## config.mk

```make
export PLATFORM = ihp-sg13g2
export DESIGN_NAME = level_exit_sequencer
export DESIGN_NICKNAME = d
export VERILOG_FILES = /design/src/rtl/level_exit_sequencer.sv
export SDC_FILE = /design/constraint.sdc
export NUM_CORES = 1
export LEC_CHECK = 0
export ABC_AREA = 1
export BUFFER_PORTS_ARGS = -buffer_cell sg13g2_buf_1
export CAP_MARGIN = 30
export CELL_PAD_IN_SITES_DETAIL_PLACEMENT = 1
export CELL_PAD_IN_SITES_GLOBAL_PLACEMENT = 2
export CORE_MARGIN = 17
export CORE_UTILIZATION = 31
export DETAILED_ROUTE_END_ITERATION = 6
export PLACE_DENSITY = 0.94
export SETUP_SLACK_MARGIN = 0.4
export SLEW_MARGIN = 20
export SYNTH_ARGS = -nofsm -noshare
export SYNTH_HDL_FRONTEND = slang
export SYNTH_SLANG_ARGS = --single-unit
```

## constraint.sdc

```tcl
create_clock -name clk -period 1.8 [get_ports clk]
set_input_delay 0.27 -clock clk [delete_from_list [all_inputs] [get_ports clk]]
set_output_delay 0.27 -clock clk [all_outputs]
set_load 0.01 [all_outputs]
```

## src/rtl/level_exit_sequencer.sv

```systemverilog
// -----------------------------------------------------------------------------
// level_exit_sequencer
//
// Watches the player sprite against the door (level 1) or the idol (level 2)
// that the placement block has positioned. The exit is reachable only once the
// enemies are cleared. The player must overlap the object on DWELL_FRAMES
// consecutive frames before anything happens. A door starts a level transit
// that lasts TRANSIT_FRAMES frames and then selects level 2. The idol sets a
// win flag that stays set until reset. State only changes on startOfFrame.
//
// Optional build macro: LEVEL_SKIP_EN
//   When defined, adds input skip_req. A rising edge on skip_req while in
//   LOCKED/OPEN/DWELL forces TRANSIT on the next startOfFrame.
//
// Ports:
//   clk, resetN          clock; asynchronous active-low reset
//   startOfFrame         one-cycle pulse per video frame (evaluation strobe)
//   enemies_cleared      high when no enemies remain
//   player_dead          high while the player death sequence runs
//   player_topLeftX/Y    player sprite position (11 bits)
//   obj_topLeftX/Y       door/idol position from the placement block
//   obj_is_idol          0 = door, 1 = idol
//   skip_req             (LEVEL_SKIP_EN only) level-skip request
//   level_select         current level, always 1 or 2
//   door_open            object reachable (enemies cleared, not in transit)
//   level_done           high while in transit
//   game_won             sticky win flag
// -----------------------------------------------------------------------------
module level_exit_sequencer #(
    parameter int PLAYER_W       = 32,
    parameter int OBJ_W          = 32,
    parameter int DWELL_FRAMES   = 8,
    parameter int TRANSIT_FRAMES = 60
) (
    input  logic        clk,
    input  logic        resetN,
    input  logic        startOfFrame,
    input  logic        enemies_cleared,
    input  logic        player_dead,
    input  logic [10:0] player_topLeftX,
    input  logic [10:0] player_topLeftY,
    input  logic [10:0] obj_topLeftX,
    input  logic [10:0] obj_topLeftY,
    input  logic        obj_is_idol,
`ifdef LEVEL_SKIP_EN
    input  logic        skip_req,
`endif
    output logic [1:0]  level_select,
    output logic        door_open,
    output logic        level_done,
    output logic        game_won
);

    typedef enum logic [2:0] {
        ST_LOCKED,
        ST_OPEN,
        ST_DWELL,
        ST_TRANSIT,
        ST_WON
    } state_e;

    localparam int DW = $clog2(DWELL_FRAMES + 1);
    localparam int TW = (TRANSIT_FRAMES > 1) ? $clog2(TRANSIT_FRAMES) : 1;
    localparam logic [DW-1:0] DWELL_LAST   = DW'(DWELL_FRAMES);
    localparam logic [TW-1:0] TRANSIT_LAST = TW'(TRANSIT_FRAMES - 1);

    state_e        state_q, state_d;
    logic [DW-1:0] dwell_cnt_q, dwell_cnt_d;
    logic [TW-1:0] transit_cnt_q, transit_cnt_d;
    logic [1:0]    level_select_q, level_select_d;
    logic          door_open_q, door_open_d;
    logic          level_done_q, level_done_d;
    logic          game_won_q, game_won_d;

    // Bounding-box overlap. The compare is widened to 12 bits so that
    // position + width near the right/bottom edge cannot wrap to a small value.
    logic [11:0] px, py, ox, oy;
    logic        overlap;

    always_comb begin
        px = {1'b0, player_topLeftX};
        py = {1'b0, player_topLeftY};
        ox = {1'b0, obj_topLeftX};
        oy = {1'b0, obj_topLeftY};
        overlap = (px < ox + 12'(OBJ_W)) && (ox < px + 12'(PLAYER_W)) &&
                  (py < oy + 12'(OBJ_W)) && (oy < py + 12'(PLAYER_W));
    end

    logic skip_fire;

`ifdef LEVEL_SKIP_EN
    // A skip edge can arrive between frame strobes, so it is held pending
    // until the next startOfFrame. The pending flag is dropped if the FSM
    // leaves the states where a skip is allowed.
    logic skip_q, skip_d;
    logic skip_pend_q, skip_pend_d;
    logic skip_active, skip_pend_now;

    always_comb begin
        skip_d        = skip_req;
        skip_active   = (state_q == ST_LOCKED) || (state_q == ST_OPEN) ||
                        (state_q == ST_DWELL);
        skip_pend_now = skip_pend_q || (skip_req && !skip_q);
        skip_fire     = startOfFrame && skip_active && skip_pend_now;
        skip_pend_d   = skip_active && skip_pend_now && !startOfFrame;
    end

    always_ff @(posedge clk or negedge resetN) begin
        if (!resetN) begin
            skip_q      <= 1'b0;
            skip_pend_q <= 1'b0;
        end else begin
            skip_q      <= skip_d;
            skip_pend_q <= skip_pend_d;
        end
    end
`else
    assign skip_fire = 1'b0;
`endif

    always_comb begin
        // NOTE: every signal assigned here gets a default first, so a branch that
        // skips an assignment holds the registered value instead of inferring a latch.
        state_d        = state_q;
        dwell_cnt_d    = dwell_cnt_q;
        transit_cnt_d  = transit_cnt_q;
        level_select_d = level_select_q;

        if (startOfFrame) begin
            case (state_q)
                ST_LOCKED, ST_OPEN, ST_DWELL: begin
                    if (skip_fire) begin
                        state_d       = ST_TRANSIT;
                        dwell_cnt_d   = '0;
                        transit_cnt_d = '0;
                    end else if (player_dead) begin
                        state_d     = ST_LOCKED;
                        dwell_cnt_d = '0;
                    end else if (state_q == ST_LOCKED) begin
                        if (enemies_cleared) state_d = ST_OPEN;
                    end else if (overlap && (dwell_cnt_q + DW'(1) == DWELL_LAST)) begin
                        // Dwell completion wins over enemies_cleared dropping
                        // on the same frame. obj_is_idol matters only here.
                        dwell_cnt_d   = '0;
                        transit_cnt_d = '0;
                        state_d       = obj_is_idol ? ST_WON : ST_TRANSIT;
                    end else if (!enemies_cleared) begin
                        state_d     = ST_LOCKED;
                        dwell_cnt_d = '0;
                    end else if (overlap) begin
                        state_d     = ST_DWELL;
                        dwell_cnt_d = dwell_cnt_q + DW'(1);
                    end else begin
                        state_d     = ST_OPEN;
                        dwell_cnt_d = '0;
                    end
                end
                ST_TRANSIT: begin
                    if (transit_cnt_q == TRANSIT_LAST) begin
                        // Level 2 is the last level; a transit from it stays there.
                        state_d        = ST_LOCKED;
                        transit_cnt_d  = '0;
                        level_select_d = 2'd2;
                    end else begin
                        transit_cnt_d = transit_cnt_q + TW'(1);
                    end
                end
                ST_WON: ;
                default: state_d = ST_LOCKED;
            endcase
        end

        // Outputs are decoded from the next state so the flops below present
        // them in the same cycle the state register updates.
        door_open_d  = (state_d == ST_OPEN) || (state_d == ST_DWELL);
        level_done_d = (state_d == ST_TRANSIT);
        game_won_d   = (state_d == ST_WON);
    end

    // NOTE: sequential state uses non-blocking assignments so that every flop
    // samples the pre-edge values, whatever order the simulator runs the blocks in.
    always_ff @(posedge clk or negedge resetN) begin
        if (!resetN) begin
            state_q        <= ST_LOCKED;
            dwell_cnt_q    <= '0;
            transit_cnt_q  <= '0;
            level_select_q <= 2'd1;
            door_open_q    <= 1'b0;
            level_done_q   <= 1'b0;
            game_won_q     <= 1'b0;
        end else begin
            state_q        <= state_d;
            dwell_cnt_q    <= dwell_cnt_d;
            transit_cnt_q  <= transit_cnt_d;
            level_select_q <= level_select_d;
            door_open_q    <= door_open_d;
            level_done_q   <= level_done_d;
            game_won_q     <= game_won_d;
        end
    end

    assign level_select = level_select_q;
    assign door_open    = door_open_q;
    assign level_done   = level_done_q;
    assign game_won     = game_won_q;

endmodule

```

==> results of run 1 <==
-- cells by family (layout without fill, tap and decap cells) --
kind of cell	Yosys count	after routing	synth area share [%]
DFF	18	18	26.2
buffers and inverters	66	149	11.0
and+or+nand+nor	183	183	45.5
xor gates and xnor gates	13	13	5.61
AOI/OAI and AO/OA	39	39	11.7
-- metal layers --
metal	wire, µm	track usage (%)	vias up
Metal2	4470	14.0	874
Metal4	5	0	0
Metal3	2870	7.63	4
Metal1	-	-	1159
Metal5	0	0	-
-- sequential cells by signal, summed over array words and instances, names as in the netlist --
register       flops
level_select       2
transit_cnt_q      6
dwell_cnt_q        4
door_open          1
level_done         1
state_q            3
game_won           1
-- cells in the final DEF (no fill, tap or decap), drive strengths merged --
| cell | instances |
|---|---|
| and3 | 1 |
| a21o | 1 |
| buf | 81 |
| nor2b | 11 |
| xor2 | 4 |
| nand2b | 14 |
| nand3 | 10 |
| nor3 | 7 |
| a221oi | 1 |
| nand2 | 93 |
| a21oi | 16 |
| inv | 68 |
| o21ai | 6 |
| xnor2 | 9 |
| dfrbpq | 18 |
| nor2 | 42 |
| and2 | 1 |
| nand4 | 4 |
| a22oi | 15 |
-- power groups by stage --
stage / combinational, µW / clock (µW) / sequential (µW)
after floorplan: 225 / 0 / 646
after global placement: 312 / 0 / 651
after detailed placement: 320 / 0 / 651
after CTS: 344 / 205 / 645
after global routing: 439 / 222 / 652
final: 391 / 197 / 645
-- path summary, 6_finish.rpt --
| check | from | to | slack [ns] | depth (start not counted) |
|---|---|---|---|---|
| worst max-delay path | player_topLeftY[3] | door_open$_DFF_PN0_ | 0.24 | 22 |
| worst min-delay path | dwell_cnt_q[3]$_DFFE_PN0P_ | dwell_cnt_q[3]$_DFFE_PN0P_ | 0.28 | 1 |
| worst max register to register | state_q[1]$_DFF_PN0_ | door_open$_DFF_PN0_ | 0.52 | 11 |
| worst min register to register | dwell_cnt_q[3]$_DFFE_PN0P_ | dwell_cnt_q[3]$_DFFE_PN0P_ | 0.28 | 1 |
| max in group asynchronous | resetN | level_select[0]$_DFFE_PN1P_ | 1.19 | 2 |
| min in group asynchronous | resetN | dwell_cnt_q[0]$_DFFE_PN0P_ | 0.31 | 1 |
-- what timing repair did --
item                                    in CTS  in global routing
gates resized for setup                     24                 66
pin swaps                                   16                 31
endpoints found under the setup margin      15                 16
setup buffers                                9                  9
-- stage by stage --
step	utilization (%)	setup TNS (ns)	cell area [µm²]
after floorplan	-	0	3370
after global placement	35.8	0	3790
after detailed placement	35.8	-0.0147	3790
after CTS	38.4	0	4060
after global routing	41.6	0	4410
final	41.6	0	4410
-- area by class of cell --
class	count	share of cell area, %
sequential	18	20.0
clock buffer	5	1.65
inverter	66	8.73
multi-input combinational	235	52.9
timing repair buffer	76	16.5
clock inverter	2	0.247
==> results.tsv, run 1 <==
stage	metric	value	unit
layout	fin_nets	452	
grt	grt_max_degree	9	
placement	place_ws	-0.0101	ns
sta	fmax	642	MHz
sta	fin_skew	0.00387	ns
worst_setup_path	cp_common_cell	nand2_2	
layout	layout-area-overhead-vs-synth	30.9	%
sta	min_period	1.56	ns
sta	finalWorstSetupSlack	0.243	ns
synthesis	ys_ff_latch	18	
drt	drtIter0Drc	55	
pwr	clockPowerShare	16.0	%
min_path	holdCritPathClass	flop to flop	
pwr	combinationalPowerShare	31.7	%
layout	layout.cells.non_filler	402	
pwr	p_seq_share	52.3	%
worst_setup_path	cp.required	1.87	ns
floorplan	core_area	10600	µm²
worst_setup_path	end_kind	flop	
floorplan	rows	27	
floorplan	start_util	31.8	%
clock_tree	cts-buffers-inserted	5	
sta	setup_viol	0	
clock_tree	cts_hold_buf	0	
worst_setup_path	cp_num_buf_inv	3	
drt	drt-pass1-iter-count	4	
sta	tightest_slew	0.258	ns
synthesis	ys_seq_area_share	26.2	%
placement	dp_cells	377	
placement	dp_hpwl	6190	µm
floorplan	die_h	138	µm
synthesis	yosysUniqueCellTypes	25	
worst_setup_path	path_class	input port to flop	
pwr	max-vdd-ir-drop	3050	µV
layout	drive_gt1_share	30.1	%
sta	slew-limit-headroom	89.7	%
floorplan	die_w	138	µm
grt	grt_overflow_total	0	
flow_run	maxCapViolations	0	
drt	drcViolationCount	0	
worst_setup_path	crit_chain	buf_1, inv_2, nand2_2, nand2_2, nor2_2, nand2_2, nand2_2, nand2_2, nand2_2, nand2_2, nand2_2, nand2_2, nand2_2, nand2_2, nand3_1, nor2_2, buf_1, nand4_1, nor2b_2, nor2b_2, nand2_2, nor2b_1	
grt	grt_pass1_wl	11900	µm
sta	drv_fanout	0	
sta	final-hold-violation-count	0	
floorplan	io_pins	55	
worst_setup_path	cpPeakStageDelay	0.13	ns
placement	io_buffers	54	
layout	multi_input_area	2330	µm²
pwr	power	1230	µW
placement	routabilityCongestion	0.516	
grt	grt_pass1_vias	2214	
clock_tree	clk_pin_slew	0.04	ns
layout	diodes	0	
clock_tree	clockBufferDepth	2	
pwr	p_int	903	µW
pwr	p_sw_share	26.8	%
clock_tree	cts_max_level	2	
pwr	switchingPower	330	µW
layout	num-fill-cells	834	
sta	whs	0.279	ns
clock_tree	clock_latency	0.19	ns
worst_setup_path	cp_top_family	simple AND/OR/NAND/NOR gates	
synthesis	ys_top_cells_by_area	dfrbpq_1, nand2_1, inv_1, nor2_1, nand2_2	
sta	fin_crit_sh	86.5	%
grt	antenna_found_initial	0	
synthesis	syn_nets	369	
floorplan	taps	0	
grt	gr-usage-all-layers	5.19	%
worst_setup_path	critPathArrivalTime	1.63	ns
synthesis	synth_top_area_share	26.2	%
sta	rsz0062_at_grt	yes	
synthesis	syn_avg_cell_area	10.6	µm²
pwr	leakagePower	0.364	µW
drt	vias	2037	
clock_tree	root_buffer	buf_4	
layout	ff_latch_area	882	µm²
floorplan	design.die.area	19100	µm²
drt	drt-total-wl	7350	µm
synthesis	synth_common_cells	nand2_1, inv_1, nor2_1, dfrbpq_1	
drt	antenna_left	0	
drt	viasPerCell	5.07	
synthesis	yosysMostFrequentCell	nand2_1	
worst_setup_path	crit_slowest_cell	nor2b_2	
worst_setup_path	cp_max_fo	5	
clock_tree	cts_tree	built	
status	status	finished clean	
pwr	power_density	280	nW/µm²
clock_tree	clock-sinks	18	
synthesis	ys.flop_type	dfrbpq_1	
sta	report.final.slew_viol_count	0	
synthesis	syn_inst	319	
drt	wl_per_cell	18.3	µm
synthesis	synth_largest_area_cell	dfrbpq_1	
synthesis	yosys_warnings	1	
synthesis	synthesis.area	3370	µm²
worst_setup_path	start_kind	input port	
No activity file was read; power rests on OpenSTA's default activity.
==> inputs of run 2 (changes only) <==
--- a/config.mk
+++ b/config.mk
@@ -13,7 +13,8 @@
 export CORE_MARGIN = 17
 export CORE_UTILIZATION = 31
 export DETAILED_ROUTE_END_ITERATION = 6
-export PLACE_DENSITY = 0.94
+export PLACE_DENSITY = 0.87
+export RECOVER_POWER = 25
 export SETUP_SLACK_MARGIN = 0.4
 export SLEW_MARGIN = 20
 export SYNTH_ARGS = -nofsm -noshare
==> results.tsv, run 2 (synthesis gave the netlist of run 1 again) <==
stage	metric	value	unit
status	status	finished clean	
grt	grt_pass1_vias	2185	
pwr	leakagePower	0.369	µW
floorplan	core_area	10600	µm²
floorplan	die_h	138	µm
grt	grt_pass1_wl	12400	µm
pwr	power_density	284	nW/µm²
layout	largest_reg_flops	6	
clock_tree	cts_tree	built	
sta	fmax	625	MHz
clock_tree	clockBufferDepth	2	
sta	setup_viol	0	
placement	routabilityCongestion	0.488	
clock_tree	root_buffer	buf_4	
sta	setup_tns	0	ns
min_path	holdCritPathClass	flop to flop	
grt	grt_max_degree	9	
pwr	switchingPower	319	µW
worst_setup_path	cpPeakStageDelay	0.10	ns
grt	antenna_found_initial	0	
clock_tree	cts-buffers-inserted	5	
clock_tree	clock_latency	0.19	ns
sta	fin_crit_sh	88.9	%
floorplan	taps	0	
floorplan	design.die.area	19100	µm²
worst_setup_path	path_class	input port to flop	
layout	final_cell_mix	buf_1, inv_1, nand2_1, nand2_2, nor2_1	
drt	vias	2031	
drt	wl_per_cell	18.5	µm
grt	metal3_usage	7.74	%
layout	layout-area-overhead-vs-synth	26.4	%
pwr	max-vdd-ir-drop	3290	µV
sta	drv_fanout	0	
drt	viasPerCell	5.06	
clock_tree	clock-sinks	18	
clock_tree	cts_max_level	2	
grt	grt.busiest_layer	Metal2	
sta	min_period	1.60	ns
layout	diodes	0	
layout	post-route-util	40.2	%
layout	mostFrequentLayoutCell	buf_1	
sta	report.final.slew_viol_count	0	
drt	drt-total-wl	7410	µm
flow_run	maxCapViolations	0	
placement	dp_hpwl	6240	µm
layout	top_regs	transit_cnt_q x6, dwell_cnt_q x4, state_q x3	
layout	fin_nets	451	
pwr	p_seq_share	53.5	%
worst_setup_path	cp_common_cell	nand2_2	
sta	final-hold-violation-count	0	
worst_setup_path	crit_slowest_cell	nand2_2	
grt	metal2_usage	14.7	%
worst_setup_path	cp_num_buf_inv	4	
drt	drtIter0Drc	71	
placement	io_buffers	54	
drt	antenna_left	0	
floorplan	die_w	138	µm
worst_setup_path	crit_chain	buf_1, nand2b_1, buf_1, buf_1, nand3_1, nand3_1, nand2_1, nand2b_1, nand2_1, nand2_1, nand2_1, nand2_1, nand2_2, nand2_2, nand2_2, nand2_2, nand2_2, nor2b_2, nand2_2, nand2_2, nand2_2, nor2b_2, buf_1, nor2_1	
worst_setup_path	cp_top_family	simple AND/OR/NAND/NOR gates	
sta	fin_skew	0.00247	ns
sta	tightest_slew	0.240	ns
floorplan	start_util	31.8	%
pwr	combinationalPowerShare	30.3	%
layout	drive_gt1_share	19.5	%
floorplan	rows	27	
pwr	p_sw_share	26.4	%
worst_setup_path	cp.required	1.87	ns
worst_setup_path	end_kind	flop	
drt	drt-pass1-iter-count	4	
pwr	p_int	890	µW
floorplan	io_pins	55	
grt	globalRoutemetal4Util	0	%
grt	grt_overflow_total	0	
drt	drcViolationCount	0	
pwr	clockPowerShare	16.1	%
layout	regMostFlops	transit_cnt_q	
clock_tree	clk_pin_slew	0.04	ns
worst_setup_path	critPathArrivalTime	1.67	ns
worst_setup_path	start_kind	input port	
sta	rsz0062_at_grt	yes	
sta	slew-limit-headroom	90.4	%
grt	gr-usage-all-layers	5.38	%
worst_setup_path	cp_max_fo	5	
run 2: cell count changes in the layout (fill, tap and decap cells not counted), moves of 6 or more:
cell / change
nand2_1: +17
nand2_2: -17
buf_1: +13
buf_2: -13
nor2_1: +6
nor2_2: -6
run 2: path summary, 6_finish.rpt:
kind | cells after the start | to | slack [ns] | startpoint
worst max-delay path | 24 | transit_cnt_q[0]$_DFFE_PN0P_ | 0.20 | player_topLeftX[1]
max in group asynchronous | 2 | transit_cnt_q[2]$_DFFE_PN0P_ | 1.19 | resetN
min in group asynchronous | 1 | dwell_cnt_q[2]$_DFFE_PN0P_ | 0.31 | resetN
worst max register to register | 10 | door_open$_DFF_PN0_ | 0.50 | state_q[1]$_DFF_PN0_
worst min register to register | 1 | level_select[1]$_DFFE_PN0P_ | 0.28 | level_select[1]$_DFFE_PN0P_
worst min-delay path | 1 | level_select[1]$_DFFE_PN0P_ | 0.28 | level_select[1]$_DFFE_PN0P_
run 2: cell type report:
class | instances | area [µm²]
fillers | 871 | 6330
multi-input cells | 235 | 2240
flip-flops and latches | 18 | 882
repair buffers | 75 | 679
inverters | 66 | 374
clock buffers | 5 | 72.6
clock inverters | 2 | 10.9
run 2: timing repair:
action,4_1_cts,5_1_grt
resized for setup,20,26
pin swaps,14,11
setup buffers,13,4
endpoints found under the setup margin,16,16
hold buffers,0,0
run 2: stage by stage:
| stage | setup WS [ns] | std cells | hold slack (ns) | power, µW | instance area [µm²] |
|---|---|---|---|---|---|
| 4_1_cts | 0.229 | 397 | 0.286 | 1190 | 4080 |
| 2_1_floorplan | 0.312 | 319 | 0.257 | 871 | 3370 |
| 5_1_grt | 0.0342 | 401 | 0.300 | 1290 | 4250 |
| 6_report | 0.200 | 401 | 0.281 | 1210 | 4250 |
| 3_3_place_gp | 0.0344 | 377 | 0.267 | 962 | 3790 |
| 3_5_place_dp | -0.0364 | 377 | 0.274 | 971 | 3790 |
run 2: power by group through the flow:
stage | registers, µW | clock network (µW) | logic (µW)
2_1_floorplan | 646 | 0 | 225
3_3_place_gp | 650 | 0 | 312
4_1_cts | 646 | 203 | 341
3_5_place_dp | 651 | 0 | 320
6_report | 648 | 195 | 367
5_1_grt | 652 | 220 | 416
run 2: per-layer routing:
layer | routed length [µm] | part of all wire, %
Metal2 | 4440 | 60
Metal3 | 2910 | 39
Metal4 | 57 | 0.77
Metal5 | 0 | 0
==> inputs of run 3 (changes only) <==
--- a/config.mk
+++ b/config.mk
@@ -5,15 +5,15 @@
 export SDC_FILE = /design/constraint.sdc
 export NUM_CORES = 1
 export LEC_CHECK = 0
-export ABC_AREA = 1
 export BUFFER_PORTS_ARGS = -buffer_cell sg13g2_buf_1
 export CAP_MARGIN = 30
 export CELL_PAD_IN_SITES_DETAIL_PLACEMENT = 1
 export CELL_PAD_IN_SITES_GLOBAL_PLACEMENT = 2
+export CORE_ASPECT_RATIO = 1.1
 export CORE_MARGIN = 17
-export CORE_UTILIZATION = 31
+export CORE_UTILIZATION = 33
 export DETAILED_ROUTE_END_ITERATION = 6
-export PLACE_DENSITY = 0.87
+export PLACE_DENSITY_LB_ADDON = 0.1
 export RECOVER_POWER = 25
 export SETUP_SLACK_MARGIN = 0.4
 export SLEW_MARGIN = 20
==> results.tsv, run 3 <==
stage	metric	value	unit
status	status	finished clean	
synthesis	synth_common_cells	nor2_1, a21oi_1, o21ai_1, nand2_1, nand2b_1	
worst_setup_path	end_kind	flop	
layout	layout.cells.non_filler	449	
grt	antenna_found_initial	0	
grt	grt_pass1_wl	15800	µm
worst_setup_path	crit_slowest_cell	and3_1	
synthesis	synth_top_area_share	24.3	%
synthesis	ys.flop_type	dfrbpq_1	
floorplan	start_util	34.6	%
synthesis	ys_seq_area_share	24.3	%
floorplan	design.die.area	19300	µm²
floorplan	taps	0	
synthesis	yosysMostFrequentCell	nor2_1	
drt	drt-pass1-iter-count	4	
layout	layout-area-overhead-vs-synth	37.8	%
clock_tree	cts-buffers-inserted	5	
layout	top_regs	transit_cnt_q x6, dwell_cnt_q x4, state_q x3	
worst_setup_path	cp_common_cell	buf_2	
worst_setup_path	crit_chain	buf_2, buf_2, buf_1, o21ai_1, and3_1, a221oi_1, nor3_1, inv_1, a221oi_1, buf_2, buf_1, nand4_1, a21oi_2, nand2_2, mux2_1	
pwr	power_density	228	nW/µm²
floorplan	core_area	10500	µm²
layout	regMostFlops	transit_cnt_q	
synthesis	ys_ff_latch	18	
placement	io_buffers	54	
clock_tree	cts_max_level	2	
worst_setup_path	critPathArrivalTime	1.77	ns
sta	report.final.slew_viol_count	0	
sta	tightest_slew	0.255	ns
floorplan	rows	28	
grt	grt_max_degree	9	
flow_run	maxCapViolations	0	
clock_tree	clock_latency	0.19	ns
layout	mostFrequentLayoutCell	buf_1	
drt	drcViolationCount	0	
pwr	power	1140	µW
drt	drtIter0Drc	84	
worst_setup_path	cp_max_fo	4	
synthesis	yosys_warnings	1	
sta	drv_fanout	0	
drt	vias	2491	
worst_setup_path	startpoint	obj_topLeftY[7]	
synthesis	ys_top_cells_by_area	dfrbpq_1, nor2_1, a21oi_1, o21ai_1, nand2b_1	
layout	diodes	0	
sta	final-hold-violation-count	0	
clock_tree	cts_tree	built	
drt	viasPerCell	5.55	
floorplan	die_w	134	µm
worst_setup_path	cp.required	1.87	ns
layout	largest_reg_flops	6	
worst_setup_path	path_class	input port to flop	
worst_setup_path	r2r_start	transit_cnt_q[0]$_DFFE_PN0P_	
worst_setup_path	start_kind	input port	
layout	post-route-util	47.7	%
layout	num-fill-cells	820	
sta	fin_crit_sh	94.5	%
pwr	leakagePower	0.319	µW
clock_tree	cts_hold_buf	0	
grt	grt_overflow_total	0	
drt	drt-total-wl	9320	µm
sta	min_period	1.70	ns
sta	fmax	588	MHz
clock_tree	clockBufferDepth	2	
synthesis	syn_nets	352	
synthesis	synthesis.area	3640	µm²
pwr	max-vdd-ir-drop	1350	µV
placement	dp_cells	423	
layout	final_cell_mix	buf_1, nor2_1, o21ai_1	
synthesis	synth_largest_area_cell	dfrbpq_1	
sta	slew-limit-headroom	89.8	%
synthesis	syn_inst	302	
placement	dp_hpwl	7620	µm
clock_tree	clk_pin_slew	0.04	ns
placement	placed_cell_area	4490	µm²
placement	routabilityCongestion	0.486	
grt	gr-usage-all-layers	6.81	%
floorplan	io_pins	55	
sta	rsz0062_at_grt	yes	
clock_tree	clock-sinks	18	
min_path	holdCritPathClass	flop to flop	
synthesis	yosysUniqueCellTypes	32	
layout	fin_nets	499	
layout	drive_gt1_share	13.4	%
drt	wl_per_cell	20.8	µm
floorplan	die_h	144	µm
sta	fin_skew	0.00260	ns
synthesis	syn_avg_cell_area	12.0	µm²
grt	grt_pass1_vias	2780	
clock_tree	root_buffer	buf_4	
min_path	hold_start	dwell_cnt_q[3]$_DFFE_PN0P_	
worst_setup_path	cpPeakStageDelay	0.14	ns
layout	final_area	5010	µm²
sta	setup_viol	0	
drt	antenna_left	0	
sta	setup_tns	0	ns
run 3: cell types whose count changed after synthesis, sizes merged, moves of 5 or more:
| cell | delta |
|---|---|
| inv | -43 |
| buf | +6 |
| a22oi | -9 |
| nand2 | -68 |
| a221oi | +10 |
| o21ai | +20 |
| nor2 | -5 |
| a21o | +10 |
| nor4 | +8 |
| or2 | +5 |
| nand2b | +10 |
| and4 | +5 |
| a21oi | +14 |
run 3: what timing repair did:
item	CTS	global route
pin swaps	21	17
endpoints found under the setup margin	16	16
hold endpoints to repair	0	0
gates resized for setup	38	11
setup buffers	13	6
cloned	0	0
run 3: where the power goes:
| part | total, µW | internal [µW] | switching [µW] |
|---|---|---|---|
| clock network | 199 | 105 | 93.1 |
| logic | 344 | 172 | 172 |
| registers | 601 | 581 | 20.4 |
run 3: area by class of cell:
cell class / count / area [µm²] / area share [%]
clock inverter: 2 / 10.9 / 0.217
multi-input combinational: 255 / 2640 / 52.6
sequential: 18 / 882 / 17.6
timing repair buffer: 146 / 1280 / 25.5
inverter: 23 / 131 / 2.61
clock buffer: 5 / 72.6 / 1.45
run 3: kinds of logic after synthesis:
group	Yosys count	synth area share [%]
AND/OR/NAND/NOR	153	37.8
AO/OA/AOI/OAI	84	24.3
buffers and inverters	29	6.29
flip-flops	18	24.3
XOR/XNOR	16	6.39
multiplexers	2	0.998
run 3: path summary, 6_finish.rpt:
kind                            slack (ns)  depth (start not counted)                      endpoint
worst max-delay path                   0.1                         15  transit_cnt_q[0]$_DFFE_PN0P_
worst min-delay path                  0.29                          2    dwell_cnt_q[3]$_DFFE_PN0P_
worst max register to register        0.36                         10           door_open$_DFF_PN0_
worst min register to register        0.29                          2    dwell_cnt_q[3]$_DFFE_PN0P_
max in group asynchronous             1.15                          2    dwell_cnt_q[2]$_DFFE_PN0P_
min in group asynchronous             0.36                          1   level_select[1]$_DFFE_PN0P_
run 3: critical path: cells and delay by family:
family	cells	cell delay (ns)
simple gates	4	0.50
buf+inv	6	0.47
compound gates	4	0.40
mux	1	0.13
run 3: through the flow:
stage	hold WS (ns)	worst slack (ns)
floorplan	0.262	0.122
global placement	0.269	-0.145
detailed placement	0.284	-0.201
CTS	0.294	0.139
global route	0.307	-0.0500
finish	0.291	0.0986
run 3: routing by layer:
metal | wire, µm | vias to the layer above | global-route usage (%)
Metal5 | 0 | - | 0
Metal4 | 93 | 0 | 0
Metal3 | 3720 | 14 | 9.67
Metal2 | 5510 | 1105 | 18.4
Metal1 | - | 1372 | -
